[src/rtl/bist_pkg.sv]
// ============================================================================
// bist_pkg : shared types, tap positions, widths and LFSR step for the BIST
// Rev 1.0
// ============================================================================
`default_nettype none

package bist_pkg;

  typedef enum logic [2:0] {
    IDLE    = 3'd0,
    INIT    = 3'd1,
    APPLY   = 3'd2,
    COMPARE = 3'd3,
    DONE    = 3'd4
  } bist_state_e;

  localparam int CUT_IN_W  = 36;
  localparam int CUT_OUT_W = 7;
  localparam int MISR_W    = 16;

  // x^36 + x^25 + 1
  localparam int LFSR_TAP_A = 35;
  localparam int LFSR_TAP_B = 24;

  // x^16 + x^15 + x^13 + x^4 + 1
  localparam int MISR_TAP_A = 15;
  localparam int MISR_TAP_B = 14;
  localparam int MISR_TAP_C = 12;
  localparam int MISR_TAP_D = 3;

  function automatic logic [CUT_IN_W-1:0] lfsr_next(input logic [CUT_IN_W-1:0] s);
    return {s[CUT_IN_W-2:0], s[LFSR_TAP_A] ^ s[LFSR_TAP_B]};
  endfunction

endpackage

`default_nettype wire

[src/rtl/bist_misr16.sv]
// ============================================================================
// bist_misr16 : 16-bit multiple-input signature register for the 7-bit response
// Rev 1.0
// ============================================================================
`default_nettype none

module bist_misr16
  import bist_pkg::*;
(
  input  logic                 clk,
  input  logic                 rst,
  input  logic                 clr,
  input  logic                 en,
  input  logic [CUT_OUT_W-1:0] din,
  output logic [MISR_W-1:0]    sig
);

  logic [MISR_W-1:0] sig_q;
  logic [MISR_W-1:0] sig_d;
  logic              fb;

  always_comb begin
    fb    = sig_q[MISR_TAP_A] ^ sig_q[MISR_TAP_B] ^ sig_q[MISR_TAP_C] ^ sig_q[MISR_TAP_D];
    sig_d = sig_q;
    if (clr) begin
      sig_d = '0;
    end else if (en) begin
      sig_d = {sig_q[MISR_W-2:0], fb} ^ {{(MISR_W-CUT_OUT_W){1'b0}}, din};
    end
  end

  always_ff @(posedge clk or posedge rst) begin
    if (rst) begin
      sig_q <= '0;
    end else begin
      sig_q <= sig_d;
    end
  end

  assign sig = sig_q;

endmodule

`default_nettype wire

[src/rtl/bist_ctrl_circuit3.sv]
// ============================================================================
// bist_ctrl_circuit3 : LFSR/MISR self-test sequencer for the circuit3 core
// Rev 1.0
// ============================================================================
`default_nettype none

module bist_ctrl_circuit3
  import bist_pkg::*;
#(
  parameter int unsigned          NUM_PATTERNS  = 1000,
  parameter int unsigned          SETTLE_CYCLES = 0,
  parameter logic [CUT_IN_W-1:0]  LFSR_SEED     = 36'h0_0000_0001,
  parameter logic [MISR_W-1:0]    GOLDEN_SIG    = 16'h0000
) (
  input  logic                 clk,
  input  logic                 rst,
  input  logic                 start,
  input  logic                 abort,
  output logic [CUT_IN_W-1:0]  cut_in,
  input  logic [CUT_OUT_W-1:0] cut_out,
  output logic                 bist_mode,
  output logic                 busy,
  output logic                 done,
  output logic                 pass,
  output logic [MISR_W-1:0]    signature,
  output logic [15:0]          pat_cnt
);

  localparam logic [3:0]  SETTLE_LAST = SETTLE_CYCLES[3:0];
  localparam logic [15:0] LAST_CNT    = 16'(NUM_PATTERNS - 1);

  bist_state_e         state_q, state_d;
  logic [CUT_IN_W-1:0] lfsr_q, lfsr_d;
  logic [15:0]         cnt_q, cnt_d;
  logic [3:0]          hold_q, hold_d;
  logic                pass_q, pass_d;
  logic                misr_clr;
  logic                misr_en;
  logic [MISR_W-1:0]   misr_sig;

  bist_misr16 u_misr (
    .clk (clk),
    .rst (rst),
    .clr (misr_clr),
    .en  (misr_en),
    .din (cut_out),
    .sig (misr_sig)
  );

  // abort overrides every transition and leaves misr/pat_cnt intact for debug
  always_comb begin
    state_d  = state_q;
    lfsr_d   = lfsr_q;
    cnt_d    = cnt_q;
    hold_d   = hold_q;
    pass_d   = pass_q;
    misr_clr = 1'b0;
    misr_en  = 1'b0;
    if (abort) begin
      state_d = IDLE;
      pass_d  = 1'b0;
    end else begin
      case (state_q)
        IDLE: begin
          if (start) state_d = INIT;
        end
        INIT: begin
          lfsr_d   = LFSR_SEED;
          cnt_d    = '0;
          hold_d   = '0;
          pass_d   = 1'b0;
          misr_clr = 1'b1;
          state_d  = APPLY;
        end
        APPLY: begin
          if (hold_q != SETTLE_LAST) begin
            hold_d = hold_q + 4'd1;
          end else begin
            misr_en = 1'b1;
            lfsr_d  = lfsr_next(lfsr_q);
            hold_d  = '0;
            if (cnt_q != 16'hFFFF) cnt_d = cnt_q + 16'd1;
            if (cnt_q == LAST_CNT) state_d = COMPARE;
          end
        end
        COMPARE: begin
          pass_d  = (misr_sig == GOLDEN_SIG);
          state_d = DONE;
        end
        DONE: begin
          if (start) state_d = INIT;
        end
        default: state_d = IDLE;
      endcase
    end
  end

  always_ff @(posedge clk or posedge rst) begin
    if (rst) begin
      state_q <= IDLE;
      lfsr_q  <= LFSR_SEED;
      cnt_q   <= '0;
      hold_q  <= '0;
      pass_q  <= 1'b0;
    end else begin
      state_q <= state_d;
      lfsr_q  <= lfsr_d;
      cnt_q   <= cnt_d;
      hold_q  <= hold_d;
      pass_q  <= pass_d;
    end
  end

  assign busy      = (state_q == INIT) || (state_q == APPLY) || (state_q == COMPARE);
  assign bist_mode = busy;
  assign done      = (state_q == DONE);
  assign pass      = pass_q;
  assign cut_in    = bist_mode ? lfsr_q : '0;
  assign signature = misr_sig;
  assign pat_cnt   = cnt_q;

endmodule

`default_nettype wire
[config.mk]
export PLATFORM = ihp-sg13g2
export DESIGN_NAME = bist_ctrl_circuit3
export DESIGN_NICKNAME = d
export VERILOG_FILES = /design/src/rtl/bist_pkg.sv /design/src/rtl/bist_misr16.sv /design/src/rtl/bist_ctrl_circuit3.sv
export SDC_FILE = /design/constraint.sdc
export NUM_CORES = 1
export LEC_CHECK = 0
export BUFFER_PORTS_ARGS = -buffer_cell sg13g2_buf_2
export CAP_MARGIN = 20
export CORE_MARGIN = 24
export CORE_UTILIZATION = 50
export CTS_BUF_LIST = sg13g2_buf_8
export DETAILED_ROUTE_END_ITERATION = 16
export PLACE_DENSITY = 0.77
export SLEW_MARGIN = 5
export SYNTH_ARGS = -nofsm -noshare
export SYNTH_HDL_FRONTEND = slang
export SYNTH_SLANG_ARGS = --single-unit
[constraint.sdc]
create_clock -name clk -period 1.6 [get_ports clk]
set_input_delay 0.08 -clock clk [delete_from_list [all_inputs] [get_ports clk]]
set_output_delay 0.08 -clock clk [all_outputs]
set_load 0.02 [all_outputs]
==> metrics.cfg, run 1 <==
[status]
status = finished, violations left
failed_checks = max-fanout violations

[synthesis]
syn_nets = 463
synth_seq_cells = 76
synth_top_cell_by_area = dfrbpq_1
synth-seq-area-share_pct = 51.37
netlist_instances = 452
synth_warnings = 1
netlist_top_cells_area = dfrbpq_1 (51%), o21ai_1 (8.1%), nand3_1 (6.5%)
syn_area_mm2 = 0.007249
synth.top_cell.area_share_pct = 51.37
yosysUniqueCellTypes = 33
syn_avg_cell_area_um2 = 16.04

[critical_path]
r2r_start = state_q[0]$_DFFE_PP0P_
cp_max_fo = 8
cp-start-kind = flop
worstPathRequired_ns = 1.52
cp-end-kind = primary output
reg2regPathDepth = 6
r2r_slack_ns = 0.18
cp.arrival_ns = 1.36
critPathKind = flop to primary output
r2r_end = lfsr_q[0]$_DFFE_PP1P_

[sta]
setup_slack_ns = 0.1575
rsz0062_at_grt = no
maxSlewViolCount = 0
hold_viol = 0
min_period_ns = 1.442
drv_fanout = 1
fin_skew_ns = 0.003747
setup_tns_ns = 0
setup-violations-final = 0
whs_ns = 0.04980
period_share_pct = 90.15
relSlewSlack_pct = 85.47
worst_pin_slew_ns = 0.3644
max_freq_ghz = 0.6933

[global_routing]
grt_max_degree = 17
grt_pass1_vias = 3641
grt_overflow = 0
grt_use_total_pct = 7.171
grt_pass1_wl_um = 23580
antenna_found_initial = 0

[finish]
utilization_pct = 60.50
syn_to_final_growth_pct = 17.37
mostFrequentLayoutCells = buf_2 (89), dfrbpq_1 (76), o21ai_1 (65)
final_common_cell = buf_2
drive_above_1_share_pct = 19.93
num-nets-final = 596
fill_cells = 768
diodes = 0

[route]
ant_nets = 0
wl_metal3_um = 6104
metal4_length_um = 411
wl_metal2_um = 8179
vias = 3642
routedWlPerCell_um = 25.04
drc = 0
drt_iter0_markers = 271
avgViaCountPerCell = 6.204
totalWireLength_um = 14700
dr.pass1.iters = 4

[clock_tree]
clockBufferDepth = 2
cts_tree = done
htree_levels = 4
cts_sinks = 76
cts.clk_slew.worst_paths_ns = 0.03
clock_latency_ns = 0.23
cts_root_buf = buf_8
post_cts.repair.setup_buffers = 0
hold_buffers = 0
numCtsBuffers = 17
cts-resized-gates = 0

[placed_design]
dpl_worst_slack_ns = 0.2050
portBuffers = 82
hpwl_um = 11780
gp_congestion = 0.5395

[die]
die_y_um = 168.4
initial_core_util_pct = 51.55
core-area_mm2 = 0.01406
dieArea_mm2 = 0.02836
well_tap_count = 0
io_pins = 83
rows = 31
die_x_um = 168.4

[min_path]
hold_start = abort
whs_path_depth = 2
worstHoldEndpoint = pass$_DFFE_PP0P_
hp-class = input port to flop

[flow_run]
cap_violations = 0

[power_and_ir_drop]
power_density_mw_per_mm2 = 637.9
power.leakage_nw = 386.4
vdd_drop_max_mv = 8.685
total_power_w = 0.005427

[report_power, final]
| group | switching, W | internal, W |
|---|---|---|
| Combinational | 0.000573 | 0.000396 |
| Clock | 0.000484 | 0.000779 |
| Sequential | 0.000221 | 0.00297 |
| Total | 0.00128 | 0.00415 |
[routing by layer]
layer / vias up / GRT usage, % / part of all wire (%)
Metal2: 1676 / 19.48 / 56
Metal3: 79 / 10.26 / 42
Metal1: 1887 / - / -
Metal4: 0 / 0 / 2.8
Metal5: - / 0 / 0
[layout make-up]
cell class                 count  area (um^2)  share of cell area [%]
sequential                    76         3723                   43.76
inverter                      57        313.9                   3.689
clock buffer                  17        401.0                   4.713
clock inverter                 4        21.77                  0.2559
multi-input combinational    286         2820                   33.14
timing repair buffer         147         1228                   14.44
[through the flow]
stage / cell area [um^2] / std cells
6_report: 8508 / 587
5_1_grt: 8508 / 587
4_1_cts: 8506 / 587
3_5_place_dp: 8083 / 566
3_3_place_gp: 8083 / 566
2_1_floorplan: 7250 / 452
[sequential cells by signal, indices dropped and copies added, names as in the netlist]
name,flops
hold_q,4
lfsr_q,36
pass,1
pat_cnt,16
state_q,3
u_misr.sig,16
[synth_stat cells]
| cell | number |
|---|---|
| nor2b_1 | 3 |
| buf_1 | 16 |
| nand3_1 | 52 |
| inv_2 | 1 |
| buf_4 | 4 |
| or4_1 | 4 |
| and2_1 | 4 |
| inv_1 | 56 |
| a21o_1 | 12 |
| buf_2 | 6 |
| nor4_2 | 4 |
| nor3_2 | 3 |
| a22oi_1 | 4 |
| and4_1 | 1 |
| xnor2_1 | 10 |
| nand2_1 | 10 |
| xor2_1 | 4 |
| nand2b_1 | 2 |
| a21oi_1 | 15 |
| o21ai_1 | 65 |
| nor2_1 | 17 |
| nor4_1 | 5 |
| dfrbpq_1 | 76 |
| or3_1 | 1 |
| and3_1 | 1 |
| nor2_2 | 1 |
| a21oi_2 | 1 |
| buf_8 | 7 |
| nand4_1 | 8 |
| a221oi_1 | 1 |
| nor3_1 | 52 |
| nand3b_1 | 1 |
| or2_1 | 5 |
[cells by family after synthesis]
| family | synth area share, % |
|---|---|
| DFF | 51.37 |
| xor gates and xnor gates | 2.804 |
| buffers and inverters | 9.737 |
| and+or+nand+nor | 22.98 |
| AOI/OAI and AO/OA | 13.11 |
[worst max path at each step]
stage	start	to	cells after the start
finish	state_q[2]$_DFFE_PP0P_	cut_in[9]	7
floorplan	pat_cnt[1]$_DFFE_PP0P_	pat_cnt[3]$_DFFE_PP0P_	6
CTS	state_q[2]$_DFFE_PP0P_	cut_in[9]	7
detailed placement	state_q[1]$_DFFE_PP0P_	lfsr_q[0]$_DFFE_PP1P_	6
global route	state_q[2]$_DFFE_PP0P_	cut_in[11]	7
global placement	state_q[1]$_DFFE_PP0P_	lfsr_q[0]$_DFFE_PP1P_	6
[critical path, cell delays in order (launching register included)]
cell and delay, ns:
dfrbpq_1 0.18, buf_1 0.15, buf_1 0.13, buf_1 0.14, buf_2 0.14, buf_1 0.14
nor3_1 0.14, buf_2 0.13
Power figures use the tool's default switching activity.
==> run 2: changes to the inputs <==
--- a/config.mk
+++ b/config.mk
@@ -7,11 +7,15 @@
 export LEC_CHECK = 0
 export BUFFER_PORTS_ARGS = -buffer_cell sg13g2_buf_2
 export CAP_MARGIN = 20
+export CELL_PAD_IN_SITES_DETAIL_PLACEMENT = 0
+export CELL_PAD_IN_SITES_GLOBAL_PLACEMENT = 1
+export CORE_ASPECT_RATIO = 2
 export CORE_MARGIN = 24
-export CORE_UTILIZATION = 50
+export CORE_UTILIZATION = 41
 export CTS_BUF_LIST = sg13g2_buf_8
+export CTS_CLUSTER_DIAMETER = 60
 export DETAILED_ROUTE_END_ITERATION = 16
-export PLACE_DENSITY = 0.77
+export PLACE_DENSITY_LB_ADDON = 0.1
 export SLEW_MARGIN = 5
 export SYNTH_ARGS = -nofsm -noshare
 export SYNTH_HDL_FRONTEND = slang
==> metrics.cfg, run 2 (synthesized netlist as in run 1, its figures left out) <==
[die]
rows = 49  ; +58%
io_pins = 83  ; unchanged
die_x_um = 142.0  ; -16%
dieArea_mm2 = 0.03352  ; +18%
core-area_mm2 = 0.01734  ; +23%
initial_core_util_pct = 41.81  ; -9.7 points
die_y_um = 236.0  ; +40%
well_tap_count = 0  ; unchanged

[finish]
syn_to_final_growth_pct = 18.07
utilization_pct = 49.37  ; -11 points
regMostFlops = lfsr_q
largest_reg_flops = 36  ; unchanged
final_common_cell = buf_2
num-nets-final = 597  ; +0.17%
diodes = 0  ; unchanged
mostFrequentLayoutCells = buf_2 (91), dfrbpq_1 (76), o21ai_1 (65)
fin_cells = 588  ; +0.17%
drive_above_1_share_pct = 20.75  ; +0.82 points
fill_cells = 1095  ; +43%

[global_routing]
grt_use_total_pct = 6.789  ; -0.38 points
grt_overflow = 0  ; unchanged
grt_pass1_wl_um = 24640  ; +4.5%
antenna_found_initial = 0  ; unchanged
grt_max_degree = 17  ; unchanged
grt_pass1_vias = 3645  ; +0.11%

[placed_design]
place_inst = 565  ; -0.18%
gp_congestion = 0.5375  ; -0.37%
portBuffers = 82  ; unchanged
hpwl_um = 12680  ; +7.6%

[power_and_ir_drop]
total_power_w = 0.005476  ; +0.89%
swShare_pct = 23.99  ; +0.43 points
vdd_drop_max_mv = 6.392  ; -26%
intPower_w = 0.004162  ; +0.32%
power.leakage_nw = 574.7  ; +49%
power.clock.fraction_pct = 23.4  ; about the same
power_density_mw_per_mm2 = 639.8  ; +0.29%
pwr-share-seq_pct = 58.4  ; -0.5 points
power.net_switching_w = 0.001313  ; +2.7%
comb_power_share_pct = 18.2  ; +0.3 points

[clock_tree]
htree_levels = 4  ; unchanged
clockBufferDepth = 2  ; unchanged
hold_buffers = 0  ; unchanged
clock_latency_ns = 0.23  ; about the same
cts_tree = done
cts_sinks = 76  ; unchanged
cts_root_buf = buf_8
numCtsBuffers = 17  ; unchanged
cts.clk_slew.worst_paths_ns = 0.03  ; about the same

[route]
drc = 0  ; unchanged
wl_metal3_um = 6727  ; +10%
vias = 3548  ; -2.6%
routedWlPerCell_um = 27.10  ; +8.3%
metal4_length_um = 336  ; -18%
avgViaCountPerCell = 6.034  ; -2.7%
drt_iter0_markers = 211  ; -22%
ant_nets = 0  ; unchanged
wl_metal2_um = 8863  ; +8.4%
totalWireLength_um = 15940  ; +8.4%
dr.pass1.iters = 4  ; unchanged
routed.top_layer = Metal5

[sta]
relSlewSlack_pct = 87.59  ; +2.1 points
rsz0062_at_grt = no
maxSlewViolCount = 0  ; unchanged
setup_tns_ns = 0  ; unchanged
period_share_pct = 89.46  ; -0.70 points
hold_viol = 0  ; unchanged
setup-violations-final = 0  ; unchanged
max_freq_ghz = 0.6987  ; +0.78%
fin_skew_ns = 0.003492  ; -0.0002544 ns
min_period_ns = 1.431  ; -0.01114 ns
drv_fanout = 1  ; unchanged
worst_pin_slew_ns = 0.3112  ; -0.05317 ns

[status]
status = finished, violations left
failed_checks = max-fanout violations

[critical_path]
cp_max_fo = 8  ; unchanged
cp.arrival_ns = 1.55  ; +0.19 ns
cp-end-kind = flop
cp-start-kind = flop
worstPathRequired_ns = 1.71  ; +0.19 ns
critPathKind = flop to flop

[flow_run]
cap_violations = 0  ; unchanged

[min_path]
hp-class = input port to flop

==> run 2: area by class of cell <==
type / count / area [um^2] / share of cell area (%)
Sequential cell: 76 / 3723 / 43.50
Multi-Input combinational cell: 286 / 2827 / 33.03
Timing Repair Buffer: 148 / 1272 / 14.86
Clock buffer: 17 / 401.0 / 4.685
Inverter: 57 / 313.9 / 3.668
Clock inverter: 4 / 21.77 / 0.2544
==> run 2: timing repair <==
item                                    CTS  global route
endpoints found under the setup margin    0             8
setup buffers                             0             2
hold endpoints to repair                  0             0
gates resized for setup                   0             1
==> run 2: layer usage <==
metal   global-route usage [%]  up-vias
Metal1                       -     1896
Metal2                   17.99     1595
Metal3                   10.03       55
Metal4                       0        2
Metal5                       0        -
==> run 2: critical path: stages, from the launching register on <==
cell	delay, ns
dfrbpq_1	0.26
nand2b_1	0.19
or2_1	0.19
o21ai_1	0.11
buf_2	0.12
buf_2	0.11
buf_1	0.16
nor3_1	0.08
a21o_1	0.11
==> run 2: path summary, 6_finish.rpt <==
check / start / to / slack, ns / cells after the start
hold / removal: abort / pass$_DFFE_PP0P_ / 0.05 / 2
setup reg to reg: state_q[1]$_DFFE_PP0P_ / u_misr.sig[3]$_DFFE_PP0P_ / 0.17 / 8
min in group asynchronous: rst / lfsr_q[8]$_DFFE_PP0P_ / 0.12 / 2
max in group asynchronous: rst / pat_cnt[13]$_DFFE_PP0P_ / 0.96 / 4
setup / recovery: state_q[1]$_DFFE_PP0P_ / u_misr.sig[3]$_DFFE_PP0P_ / 0.17 / 8
hold reg to reg: lfsr_q[10]$_DFFE_PP0P_ / lfsr_q[11]$_DFFE_PP0P_ / 0.28 / 2
==> run 2: power groups by stage <==
stage | logic [W] | registers [W] | clock network (W)
floorplan | 0.000569 | 0.00327 | 0
global route | 0.00110 | 0.00324 | 0.00138
CTS | 0.00101 | 0.00320 | 0.00131
finish | 0.000995 | 0.00320 | 0.00128
detailed placement | 0.00100 | 0.00323 | 0
global placement | 0.00100 | 0.00322 | 0
==> run 2: through the flow <==
step | hold WS, ns | setup slack [ns] | instance area, um^2
global placement | 0.2731 | 0.1843 | 8112
detailed placement | 0.2801 | 0.1353 | 8112
floorplan | 0.1327 | 0.4089 | 7250
global route | 0.03360 | 0.01188 | 8559
finish | 0.04569 | 0.1687 | 8559
CTS | 0.03063 | 0.1161 | 8535
==> run 3: changes to the inputs <==
--- a/config.mk
+++ b/config.mk
@@ -10,8 +10,8 @@
 export CELL_PAD_IN_SITES_DETAIL_PLACEMENT = 0
 export CELL_PAD_IN_SITES_GLOBAL_PLACEMENT = 1
 export CORE_ASPECT_RATIO = 2
-export CORE_MARGIN = 24
-export CORE_UTILIZATION = 41
+export CORE_MARGIN = 20
+export CORE_UTILIZATION = 48
 export CTS_BUF_LIST = sg13g2_buf_8
 export CTS_CLUSTER_DIAMETER = 60
 export DETAILED_ROUTE_END_ITERATION = 16
==> constraint.sdc (replaced) <==
create_clock -name clk -period 1.7 [get_ports clk]
set_input_delay 0.085 -clock clk [delete_from_list [all_inputs] [get_ports clk]]
set_output_delay 0.085 -clock clk [all_outputs]
set_load 0.02 [all_outputs]
==> metrics.cfg, run 3 (synthesized netlist as in run 1, its figures left out) <==
[placed_design]
portBuffers = 82  ; unchanged
place_inst = 566  ; +0.18%
gp_congestion = 0.5349  ; -0.48%
dpl_worst_slack_ns = 0.2732  ; +0.1378 ns
placed_cell_area_mm2 = 0.008119  ; about the same
hpwl_um = 11810  ; -6.9%

[global_routing]
grt_max_degree = 17  ; unchanged
grt_use_total_pct = 7.817  ; +1.0 points
antenna_found_initial = 0  ; unchanged
grt_pass1_vias = 3574  ; -1.9%
grt_pass1_wl_um = 23440  ; -4.9%
grt_overflow = 0  ; unchanged

[critical_path]
critPathKind = flop to flop
crit_slowest_cell = dfrbpq_1
max_stage_delay_ns = 0.26  ; about the same
cp-end-kind = flop
reg2regPathDepth = 7  ; -1
cp_max_fo = 8  ; unchanged
r2r_end = u_misr.sig[3]$_DFFE_PP0P_
path_cells = nand2b_1 > or2_1 > o21ai_1 > buf_2 > buf_8 > nor3_1 > a21o_1
worstPathRequired_ns = 1.81  ; +0.10 ns
r2r_slack_ns = 0.25  ; +0.08 ns
cp-start-kind = flop
r2r_start = state_q[1]$_DFFE_PP0P_
cp.arrival_ns = 1.56  ; about the same

[finish]
num-nets-final = 596  ; -0.17%
regMostFlops = lfsr_q
mostFrequentLayoutCells = buf_2 (87), dfrbpq_1 (76), o21ai_1 (65)
fill_cells = 840  ; -23%
final_area_mm2 = 0.008542  ; -0.19%
largest_reg_flops = 36  ; unchanged
drive_above_1_share_pct = 19.93  ; -0.82 points
syn_to_final_growth_pct = 17.85
diodes = 0  ; unchanged
final_common_cell = buf_2
fin_cells = 587  ; -0.17%

[power_and_ir_drop]
swShare_pct = 23.72  ; -0.27 points
intPower_w = 0.003916  ; -5.9%
power_density_mw_per_mm2 = 601.1  ; -6.0%
comb_power_share_pct = 18.0  ; -0.2 points
vdd_drop_max_mv = 6.778  ; +6.0%
power.clock.fraction_pct = 23.3  ; about the same
power.net_switching_w = 0.001218  ; -7.3%
pwr-share-seq_pct = 58.6  ; +0.2 points
power.leakage_nw = 420.8  ; -27%

[clock_tree]
hold_buffers = 0  ; unchanged
cts.clk_slew.worst_paths_ns = 0.03  ; about the same
cts_root_buf = buf_8
cts_tree = done
clockBufferDepth = 2  ; unchanged
cts-resized-gates = 0  ; unchanged
post_cts.repair.setup_buffers = 0  ; unchanged
clock_latency_ns = 0.23  ; about the same
numCtsBuffers = 17  ; unchanged
htree_levels = 4  ; unchanged
cts_sinks = 76  ; unchanged

[min_path]
worstHoldEndpoint = pass$_DFFE_PP0P_
hp-class = input port to flop
hold_start = abort
whs_path_depth = 2  ; unchanged

[die]
io_pins = 83  ; unchanged
die_x_um = 126.9  ; -11%
initial_core_util_pct = 49.32  ; +7.5 points
dieArea_mm2 = 0.02713  ; -19%
die_y_um = 213.8  ; -9.4%
well_tap_count = 0  ; unchanged
rows = 45  ; -8.2%
core-area_mm2 = 0.01470  ; -15%

[sta]
setup_tns_ns = 0  ; unchanged
drv_fanout = 1  ; unchanged
max_freq_ghz = 0.6914  ; -1.0%
min_period_ns = 1.446  ; +0.01509 ns
fin_skew_ns = 0.004654  ; +0.001162 ns
relSlewSlack_pct = 84.93  ; -2.7 points
setup_slack_ns = 0.2536  ; +0.08491 ns
period_share_pct = 85.08  ; -4.4 points
worst_pin_slew_ns = 0.3779  ; +0.06668 ns
hold_viol = 0  ; unchanged
maxSlewViolCount = 0  ; unchanged
rsz0062_at_grt = no
setup-violations-final = 0  ; unchanged

[route]
routedWlPerCell_um = 25.42  ; -6.2%
vias = 3509  ; -1.1%
dr.pass1.iters = 4  ; unchanged
totalWireLength_um = 14920  ; -6.4%
ant_nets = 0  ; unchanged
avgViaCountPerCell = 5.978  ; -0.93%
drc = 0  ; unchanged
drt_iter0_markers = 190  ; -10%

[status]
status = finished, violations left
failed_checks = max-fanout violations

[flow_run]
cap_violations = 0  ; unchanged

[run 3: cell count changes in the layout (fill, tap and decap cells not counted), sizes merged]
cell	change
buf	-1
[run 3: layout make-up]
cell class / instances / area, um^2 / share of cell area, %
sequential: 76 / 3723 / 43.59
multi-input combinational: 286 / 2820 / 33.01
timing repair buffer: 147 / 1265 / 14.80
clock buffer: 17 / 401.0 / 4.694
inverter: 57 / 312.1 / 3.653
clock inverter: 4 / 21.77 / 0.2549
[run 3: worst max path at each step]
| stage | start | to | slack (ns) | depth (start not counted) |
|---|---|---|---|---|
| 3_5_place_dp | state_q[1]$_DFFE_PP0P_ | u_misr.sig[3]$_DFFE_PP0P_ | 0.27 | 7 |
| 4_1_cts | state_q[1]$_DFFE_PP0P_ | cut_in[10] | 0.24 | 5 |
| 3_3_place_gp | state_q[0]$_DFFE_PP0P_ | u_misr.sig[1]$_DFFE_PP0P_ | 0.33 | 7 |
| 5_1_grt | state_q[1]$_DFFE_PP0P_ | lfsr_q[8]$_DFFE_PP0P_ | 0.14 | 8 |
| 2_1_floorplan | rst | hold_q[0]$_DFFE_PP0P_ | 0.09 | 1 |
| 6_report | state_q[1]$_DFFE_PP0P_ | u_misr.sig[3]$_DFFE_PP0P_ | 0.25 | 7 |
[run 3: stage by stage]
stage	util, %	hold WS [ns]	power, W
3_5_place_dp	55.25	0.2793	0.003961
4_1_cts	58.12	0.03108	0.005173
3_3_place_gp	55.20	0.2729	0.003947
5_1_grt	58.12	0.03129	0.005346
2_1_floorplan	-	0.1377	0.003619
6_report	58.12	0.04837	0.005135
[run 3: per-layer routing]
| metal | routed length [um] | vias to the layer above | part of all wire, % | track usage (%) |
|---|---|---|---|---|
| Metal2 | 8922 | 1561 | 60 | 22.15 |
| Metal4 | 249 | 0 | 1.7 | 0.06943 |
| Metal1 | - | 1890 | - | - |
| Metal3 | 5752 | 58 | 39 | 10.48 |
| Metal5 | 0 | - | 0 | 0 |
[run 3: critical path: cells and delay by family, from the launching register on]
kind                   cells  cell delay (ns)
AOI/OAI and AO/OA          2             0.36
buffers and inverters      2             0.32
DFF                        1             0.26
and+or+nand+nor            3             0.40
[run 3: power groups by stage]
stage | Combinational [W] | Clock [W] | Sequential [W]
4_1_cts | 0.000936 | 0.00123 | 0.00301
3_3_place_gp | 0.000923 | 0 | 0.00302
6_report | 0.000926 | 0.00120 | 0.00301
2_1_floorplan | 0.000536 | 0 | 0.00308
5_1_grt | 0.00102 | 0.00129 | 0.00304
3_5_place_dp | 0.000929 | 0 | 0.00303
